## src/rtl/instr_fetch_pkg.sv

```systemverilog
// Shared fetch-stage definitions: FSM state encoding and word-alignment constants.
// The optional per-entry bus-error bit is enabled by FETCH_ERR_EN in instr_fetch.
package instr_fetch_pkg;

  typedef enum logic [1:0] {
    ST_IDLE  = 2'd0,
    ST_REQ   = 2'd1,
    ST_WAIT  = 2'd2,
    ST_DRAIN = 2'd3
  } fetch_state_e;

  // Low address bits cleared to form a word-aligned fetch address.
  localparam int unsigned WORD_OFS_BITS = 2;

endpackage

```

## src/rtl/fetch_fifo.sv

```systemverilog
// Circular DEPTH-entry FIFO; head is read straight from storage, so a push is visible next cycle.
// No internal backpressure: caller guarantees space before pushing; flush empties it in one cycle.
module fetch_fifo #(
  parameter int DEPTH = 2,
  parameter int W     = 8
) (
  input  logic                   clk_i,
  input  logic                   rst_ni,
  input  logic                   push_i,
  input  logic [W-1:0]           push_dat_i,
  input  logic                   pop_i,
  input  logic                   flush_i,
  output logic                   head_vld_o,
  output logic [W-1:0]           head_dat_o,
  output logic [$clog2(DEPTH):0] count_o
);

  localparam int PW = $clog2(DEPTH);
  localparam logic [PW:0] FULL_CNT = (PW+1)'(DEPTH);

  logic [W-1:0]  mem_q [DEPTH];
  logic [PW-1:0] rd_ptr_q;
  logic [PW-1:0] wr_ptr_q;
  logic [PW:0]   count_q;
  logic          do_pop;

  // Popping an empty FIFO is a no-op.
  assign do_pop     = pop_i && (count_q != '0);
  assign head_vld_o = (count_q != '0);
  assign head_dat_o = mem_q[rd_ptr_q];
  assign count_o    = count_q;

  always_ff @(posedge clk_i or negedge rst_ni) begin
    if (!rst_ni) begin
      rd_ptr_q <= '0;
      wr_ptr_q <= '0;
      count_q  <= '0;
      for (int i = 0; i < DEPTH; i++) mem_q[i] <= '0;
    end else if (flush_i) begin
      rd_ptr_q <= '0;
      wr_ptr_q <= '0;
      count_q  <= '0;
    end else begin
      if (push_i) begin
        mem_q[wr_ptr_q] <= push_dat_i;
        wr_ptr_q        <= wr_ptr_q + 1'b1;
      end
      if (do_pop) rd_ptr_q <= rd_ptr_q + 1'b1;
      if (push_i && !do_pop)      count_q <= count_q + 1'b1;
      else if (!push_i && do_pop) count_q <= count_q - 1'b1;
    end
  end

  always_ff @(posedge clk_i) begin
    if (rst_ni && push_i && !flush_i)
      assert (count_q != FULL_CNT) else $error("fetch_fifo: push while full");
  end

endmodule

```

## src/rtl/instr_fetch.sv

```systemverilog
// Fetch stage: one outstanding imem request, returned words tagged with PC into a prefetch FIFO.
// Word reaches decode the cycle after rvalid; requests stall when no FIFO slot is free. FETCH_ERR_EN adds err.
module instr_fetch
  import instr_fetch_pkg::*;
#(
  parameter int DEPTH = 2,
  parameter int AW    = 32,
  parameter int DW    = 32
) (
  input  logic          i_clk,
  input  logic          i_resetn,
  input  logic [AW-1:0] i_pc,
  output logic          o_pc_we,
  input  logic          i_flush,
  output logic          o_imem_req,
  output logic [AW-1:0] o_imem_addr,
  input  logic          i_imem_gnt,
  input  logic          i_imem_rvalid,
  input  logic [DW-1:0] i_imem_rdata,
`ifdef FETCH_ERR_EN
  input  logic          i_imem_err,
  output logic          o_instr_err,
`endif
  output logic          o_instr_valid,
  input  logic          i_instr_ready,
  output logic [DW-1:0] o_instr,
  output logic [AW-1:0] o_instr_pc
);

  localparam int CW = $clog2(DEPTH) + 1;
  localparam logic [CW-1:0] DEPTH_C   = CW'(DEPTH);
  localparam logic [CW-1:0] DEPTH_M1  = CW'(DEPTH - 1);
  localparam logic [AW-1:0] ALIGN_MSK = {AW{1'b1}} << WORD_OFS_BITS;

  typedef struct packed {
    logic [AW-1:0] pc;
    logic [DW-1:0] instr;
`ifdef FETCH_ERR_EN
    logic          err;
`endif
  } fetch_entry_t;

  fetch_state_e  state_q, state_d;
  logic [AW-1:0] addr_q, addr_d;
  fetch_entry_t  push_ent, head_ent;
  logic [CW-1:0] fifo_cnt;
  logic          fifo_push, fifo_pop, head_vld, space_after_push;

  assign o_imem_addr = addr_q & ALIGN_MSK;
  assign fifo_pop    = head_vld && i_instr_ready;
  // The outstanding slot is reserved, so a pop or one spare entry leaves room for the next request.
  assign space_after_push = fifo_pop || (fifo_cnt < DEPTH_M1);

  always_comb begin
    push_ent       = '0;
    push_ent.pc    = o_imem_addr;
    push_ent.instr = i_imem_rdata;
`ifdef FETCH_ERR_EN
    push_ent.err   = i_imem_err;
`endif
  end

  always_comb begin
    state_d    = state_q;
    addr_d     = addr_q;
    fifo_push  = 1'b0;
    o_pc_we    = 1'b0;
    o_imem_req = 1'b0;
    case (state_q)
      ST_IDLE: begin
        if (!i_flush && (fifo_cnt < DEPTH_C)) begin
          addr_d  = i_pc;
          state_d = ST_REQ;
        end
      end
      ST_REQ: begin
        o_imem_req = 1'b1;
        if (i_imem_gnt) begin
          o_pc_we = !i_flush;
          state_d = i_flush ? ST_DRAIN : ST_WAIT;
        end else if (i_flush) begin
          state_d = ST_IDLE;
        end
      end
      ST_WAIT: begin
        if (i_imem_rvalid) begin
          if (i_flush) begin
            state_d = ST_IDLE;
          end else begin
            fifo_push = 1'b1;
            if (space_after_push) begin
              addr_d  = i_pc;
              state_d = ST_REQ;
            end else begin
              state_d = ST_IDLE;
            end
          end
        end else if (i_flush) begin
          state_d = ST_DRAIN;
        end
      end
      ST_DRAIN: begin
        if (i_imem_rvalid) state_d = ST_IDLE;
      end
      default: state_d = ST_IDLE;
    endcase
  end

  always_ff @(posedge i_clk or negedge i_resetn) begin
    if (!i_resetn) begin
      state_q <= ST_IDLE;
      addr_q  <= '0;
    end else begin
      state_q <= state_d;
      addr_q  <= addr_d;
    end
  end

  fetch_fifo #(
    .DEPTH (DEPTH),
    .W     ($bits(fetch_entry_t))
  ) u_fifo (
    .clk_i      (i_clk),
    .rst_ni     (i_resetn),
    .push_i     (fifo_push),
    .push_dat_i (push_ent),
    .pop_i      (fifo_pop),
    .flush_i    (i_flush),
    .head_vld_o (head_vld),
    .head_dat_o (head_ent),
    .count_o    (fifo_cnt)
  );

  assign o_instr_valid = head_vld;
  assign o_instr       = head_ent.instr;
  assign o_instr_pc    = head_ent.pc;
`ifdef FETCH_ERR_EN
  assign o_instr_err   = head_ent.err;
`endif

endmodule

```

## config.mk

```make
export PLATFORM = asap7
export DESIGN_NAME = instr_fetch
export DESIGN_NICKNAME = d
export VERILOG_FILES = /design/src/rtl/instr_fetch_pkg.sv /design/src/rtl/fetch_fifo.sv /design/src/rtl/instr_fetch.sv
export SDC_FILE = /design/constraint.sdc
export NUM_CORES = 1
export LEC_CHECK = 0
export BUFFER_PORTS_ARGS = -buffer_cell BUFx4_ASAP7_75t_R
export CORE_ASPECT_RATIO = 0.5
export CORE_UTILIZATION = 35
export CORNER = WC
export DETAILED_ROUTE_END_ITERATION = 7
export SYNTH_ARGS = -nofsm -noshare
export SYNTH_HDL_FRONTEND = slang
export SYNTH_SLANG_ARGS = --single-unit
```

## constraint.sdc

```tcl
# times in ps, capacitances in fF
create_clock -name i_clk -period 510 [get_ports i_clk]
set_input_delay 51 -clock i_clk [delete_from_list [all_inputs] [get_ports i_clk]]
set_output_delay 51 -clock i_clk [all_outputs]
set_load 1 [all_outputs]
```

==> metrics.csv, run 1 <==
metric,value,unit
outcome,"complete, no violations",
slew margin rel.,45.32,%
worst skew pair latency,115,ps
f_max,2031,MHz
Post-DP Area,139.9,um^2
WL per Instance,1.960,um
Synth Register Bits,160,
Vias/cell,6.393,
Worst R2R Path Depth,5,
Yosys warnings,1,
LEAKAGE,1.645,uW
startpoint types,flip-flop,
Slew @ Worst Pin,175.0,ps
Crit Path Max Fanout,42,
largest net degree at the start of global routing,57,
vias in the first global route,8104,
Initial Util,35.59,%
post-synth top area share,52.13,%
share of layout cells above drive strength 1,43.46,%
final antenna diode count,0,
WL final,2540,um
total number of vias,8285,
final hold violation count,0,
Starting DRT DRC Count,191,
dominant synthesized flop cell,DFFASRHQNx1,
Worst Hold Class,primary input to flip-flop,
crit path DAT,441,ps
Setup WS post-layout,17.60,ps
DRC viols,0,
RSZ-0062 raised after global routing,yes,
ys async rst share,100.0,%
Final Cycle Share,96.55,%
Max Buffers Root-to-Sink,2,
Core Region,326.9,um^2
FILL cells,1679,
post-route ant nets,0,
Worst Setup End Kind,output port,
sequential fraction of the synthesis area,52.13,%
buffers added on ports,162,
die width,27.78,um
worst vdd ir,0.002868,V
"count leader, synth",DFFASRHQNx1,
GRT Overall Usage,7.620,%
Final Wtd Congestion,0.5510,
Worst Clk Skew,9.062,ps
CTS tree,built,
dpl hpwl,1740,um
DIE AREA,413.8,um^2
Synth top cells by count,"DFFASRHQNx1 (160), OA21x2 (123), INVx1 (96)",
DP Worst Slack,69.48,ps
hold depth,3,
die height,14.89,um
Synth area leaders,"DFFASRHQNx1 (52%), OA21x2 (11%), NAND2x1 (7.1%), AO21x1 (5.6%), AND2x2 (4.9%)",
post-synthesis area per instance,0.1473,um^2
synth unique cells,28,
"Slew Viols, Final",0,
worst hold slack,3.613,ps
GRT Residual Overflow,0,
Tmin final,492.4,ps
Critical Path RT,459,ps
clk slew on worst S/H paths,19,ps
first-pass GRT wire length,4028,um
cts bufs inserted,17,
placed cells,1198,
Detailed Routing Iterations Pass 1,4,
cell taking the most area after synthesis,DFFASRHQNx1,
PwrDens,9598,nW/um^2
CTS root buffer,BUFx8,
Layout area overhead,30.73,%
nets,1237,
setup TNS,0,ps
row count,47,
Final setup violation count,0,
fin cells,1296,
Post-Synthesis Cell Area,116.3,um^2
Ports,169,
Finished Cell Area,152.1,um^2
Post-Synthesis Cells,790,
Max-cap violations,0,
htree depth,4,
clock sinks,160,
Setup CP Type,flip-flop to output port,
area by class of cell:
| class | instances | area [um^2] | area share [%] |
|---|---|---|---|
| sequential | 160 | 60.65 | 39.88 |
| multi-input combinational | 473 | 45.53 | 29.94 |
| timing repair buffer | 252 | 23.78 | 15.63 |
| tie | 164 | 7.173 | 4.716 |
| clock buffer | 28 | 6.940 | 4.563 |
| inverter | 99 | 4.403 | 2.895 |
| tap | 118 | 3.441 | 2.262 |
| clock inverter | 2 | 0.1750 | 0.1150 |
sequential cells by signal, summed over array words and instances (netlist names):
name,cells
addr_q,30
state_q,2
u_fifo.mem_q,124
u_fifo.rd_ptr_q,1
u_fifo.count_o,2
u_fifo.wr_ptr_q,1
path summary, 6_finish.rpt:
kind                              startpoint  slack [ps]                end
hold reg to reg            u_fifo.mem_q[103]          84  u_fifo.mem_q[103]
max in group asynchronous           i_resetn         414   u_fifo.mem_q[14]
setup / recovery             u_fifo.rd_ptr_q          18        o_instr[13]
hold / removal                 i_instr_ready           4    u_fifo.rd_ptr_q
min in group asynchronous           i_resetn          17         addr_q[24]
setup reg to reg                  state_q[0]          65  u_fifo.mem_q[115]
per-layer routing:
metal  global-route usage [%]  up-vias  wire length (um)  part of all wire [%]
M7                          0        -                 0                     0
M4                      2.370      166               168                   6.6
M6                          0        0                 0                     0
M1                          -     3099                 -                     -
M2                      15.68     4627               927                    36
M3                      15.88      393              1298                    51
M5                      3.290        0               146                   5.7
repair_timing:
action                                  in CTS  in global routing
hold buffers                                67                  1
setup buffers                                0                  0
endpoints found under the setup margin       0                 11
endpoints found under the hold margin      120                  1
cell families after synthesis:
family / share of synthesized area, %
AND/OR/NAND/NOR: 16.38
flip-flops: 52.13
AO/OA/AOI/OAI: 22.62
XOR/XNOR: 0.1378
other: 0.07519
buffers and inverters: 8.659
through the flow:
stage	utilization, %	total power [uW]
final	46.53	1460
after global routing	46.53	1515
after CTS	46.51	1473
after detailed placement	42.80	1120
after global placement	42.80	1114
after floorplan	-	905.8
cell usage in the layout (no fill, tap or decap), drive strengths merged:
| cell type | Yosys | routed |
|---|---|---|
| AND2 | 65 | 65 |
| AND3 | 2 | 2 |
| AND4 | 1 | 1 |
| AND5 | 4 | 4 |
| AO21 | 104 | 104 |
| AO22 | 2 | 2 |
| AOI21 | 32 | 32 |
| BUF | 56 | 280 |
| DFFASRHQN | 160 | 160 |
| INV | 99 | 101 |
| NAND2 | 95 | 95 |
| NOR2 | 37 | 37 |
| OA21 | 123 | 123 |
| OA211 | 2 | 2 |
| OR2 | 2 | 2 |
| OR3 | 2 | 2 |
| OR4 | 1 | 1 |
| TIEHI | 1 | 160 |
| TIELO | 1 | 4 |
| XOR2 | 1 | 1 |
power by group:
| part | internal (uW) | total, uW | switching (uW) |
|---|---|---|---|
| Sequential | 453 | 543 | 90.0 |
| Combinational | 352 | 576 | 223 |
| Clock | 223 | 341 | 118 |
| Total | 1030 | 1460 | 430 |
worst max-delay path, stage by stage (launching register included):
cell,delay [ps]
DFFASRHQNx1,99
BUFx4,93
NAND2x1,43
OA21x2,38
BUFx4,35
Power figures use the tool's default switching activity.
==> run 2, diff against run 1 <==
--- a/config.mk
+++ b/config.mk
@@ -10,6 +10,7 @@
 export CORE_UTILIZATION = 35
 export CORNER = WC
 export DETAILED_ROUTE_END_ITERATION = 7
+export PLACE_DENSITY_LB_ADDON = 0.12
 export SYNTH_ARGS = -nofsm -noshare
 export SYNTH_HDL_FRONTEND = slang
 export SYNTH_SLANG_ARGS = --single-unit
==> run 2 against run 1 <==
Compared with the run above: critical path depth did not move; final cell count is 0.15% higher; design area grew 0.21%; global-route usage hardly changed; setup slack improved by 2.1 ps; combinational power about the same; utilization rose by 0.098 points; die area unchanged; via count is essentially flat; first-iteration DRC count shrank 19%; maximum frequency up 0.42%; largest power group unchanged.
==> metrics.csv, run 2 (synthesized netlist as in run 1, its figures left out) <==
metric,value,unit,change
"most common cell after layout, fill and taps aside",BUFx4,,
RSZ-0062 raised after global routing,no,,
CTS root buffer,BUFx8,,
worst skew pair latency,115,ps,about the same
top flop regs,"u_fifo.mem_q: 124 flops, addr_q: 30 flops",,
total number of vias,8280,,-0.060%
buffers added on ports,162,,unchanged
Design Power,1462,uW,+0.17%
fin cells,1298,,+0.15%
WL per Instance,1.931,um,-1.5%
setup TNS,0,ps,unchanged
startpoint types,flip-flop,,
Initial Util,35.59,%,unchanged
"Slew Viols, Final",0,,unchanged
Detailed Routing Iterations Pass 1,4,,unchanged
PwrDens,9594,nW/um^2,about the same
first-pass GRT wire length,4026,um,about the same
Layout Utilization,46.63,%,+0.098 points
Worst Hold Class,primary input to flip-flop,,
Finished Cell Area,152.4,um^2,+0.21%
Max-cap violations,0,,unchanged
Worst Clk Skew,9.455,ps,+0.3930 ps
Top reg by flops,u_fifo.mem_q,,
Vias/cell,6.379,,-0.21%
Max Buffers Root-to-Sink,2,,unchanged
WL M3,1284,um,-1.1%
dpl hpwl,1690,um,-2.8%
GRT Overall Usage,7.596,%,-0.024 points
cts bufs inserted,17,,unchanged
Post-DP Area,139.9,um^2,unchanged
Worst Setup End Kind,output port,,
Setup CP Type,flip-flop to output port,,
Largest register FFs,124,,unchanged
Final Wtd Congestion,0.5625,,+2.1%
Final Cycle Share,96.14,%,-0.40 points
Slew @ Worst Pin,175.6,ps,+0.6721 ps
share of layout cells above drive strength 1,43.56,%,+0.096 points
placed cells,1198,,unchanged
f_max,2039,MHz,+0.42%
LEAKAGE,1.650,uW,+0.27%
final antenna diode count,0,,unchanged
post-CTS setup-driven buffer insertion count,0,,unchanged
row count,47,,unchanged
Final setup violation count,0,,unchanged
Detail Route M4 WL,136,um,-19%
final hold violation count,0,,unchanged
Tmin final,490.3,ps,-2.059 ps
die height,14.89,um,unchanged
Critical Path RT,459,ps,about the same
DRC viols,0,,unchanged
GRT Residual Overflow,0,,unchanged
most frequent cells in the layout,"BUFx4 (161), DFFASRHQNx1 (160), TIEHIx1 (160)",,
crit path DAT,439,ps,-2 ps
Starting DRT DRC Count,155,,-19%
clock sinks,160,,unchanged
worst vdd ir,0.003299,V,+15%
die width,27.78,um,unchanged
Ports,169,,unchanged
htree depth,4,,unchanged
clk slew on worst S/H paths,18,ps,about the same
CTS tree,built,,
Layout area overhead,31.00,%,
vias in the first global route,8121,,+0.21%
Core Region,326.9,um^2,unchanged
M2 wire length,965,um,+4.1%
nets,1239,,+0.16%
WL final,2507,um,-1.3%
post-route ant nets,0,,unchanged
DIE AREA,413.8,um^2,unchanged
slew margin rel.,45.11,%,-0.21 points
outcome,"complete, no violations",,
largest net degree at the start of global routing,74,,+30%
Crit Path Max Fanout,46,,+9.5%
-- run 2: cell types whose count changed in the layout (fill, tap and decap cells not counted), sizes merged --
cell  before  now
BUF      280  282
-- run 2: repair_timing --
item / in CTS / in global routing
setup endpoints to repair: 0 / 17
hold endpoints to repair: 148 / 0
hold buffers: 70 / 0
-- run 2: cell type report --
class / instances / area (um^2)
inverter: 99 / 4.403
timing repair buffer: 254 / 23.94
clock inverter: 2 / 0.1604
tap: 118 / 3.441
tie: 164 / 7.173
fill: 1724 / 174.5
clock buffer: 28 / 7.115
multi-input combinational: 473 / 45.53
sequential: 160 / 60.65
-- run 2: where the power goes --
part / switching [uW] / internal (uW)
clock network: 118 / 229
registers: 88.9 / 453
logic: 220 / 352
-- run 2: metrics by stage --
stage | hold WS (ps) | worst slack (ps)
2_1_floorplan | 22.75 | 127.3
3_3_place_gp | 84.62 | 76.01
3_5_place_dp | 85.27 | 72.58
6_report | 7.837 | 19.66
4_1_cts | 1.943 | 6.991
5_1_grt | 1.490 | 2.180
-- run 2: worst paths after layout --
| path | from | endpoint | slack [ps] | cells after the start |
|---|---|---|---|---|
| min in group asynchronous | i_resetn | u_fifo.mem_q[123] | 10 | 4 |
| hold reg to reg | u_fifo.mem_q[99] | u_fifo.mem_q[99] | 84 | 1 |
| setup reg to reg | state_q[0] | u_fifo.mem_q[117] | 66 | 5 |
| hold / removal | i_imem_rdata[23] | u_fifo.mem_q[87] | 8 | 3 |
| max in group asynchronous | i_resetn | u_fifo.mem_q[106] | 367 | 5 |
| setup / recovery | u_fifo.rd_ptr_q | o_instr_pc[19] | 20 | 4 |
-- run 2: worst max-delay path, stage by stage (launching register included) --
cell and delay, ps:
DFFASRHQNx1 104, BUFx5 82, NAND2x1 42, OA21x2 41, BUFx4 37
-- run 2: per-layer routing --
layer	track usage, %	vias to the layer above	share of wire (%)
M7	0	-	0
M1	-	3103	-
M6	0	0	0
M5	2.812	0	4.8
M4	2.379	150	5.4
M2	16.04	4683	38
M3	15.82	344	51
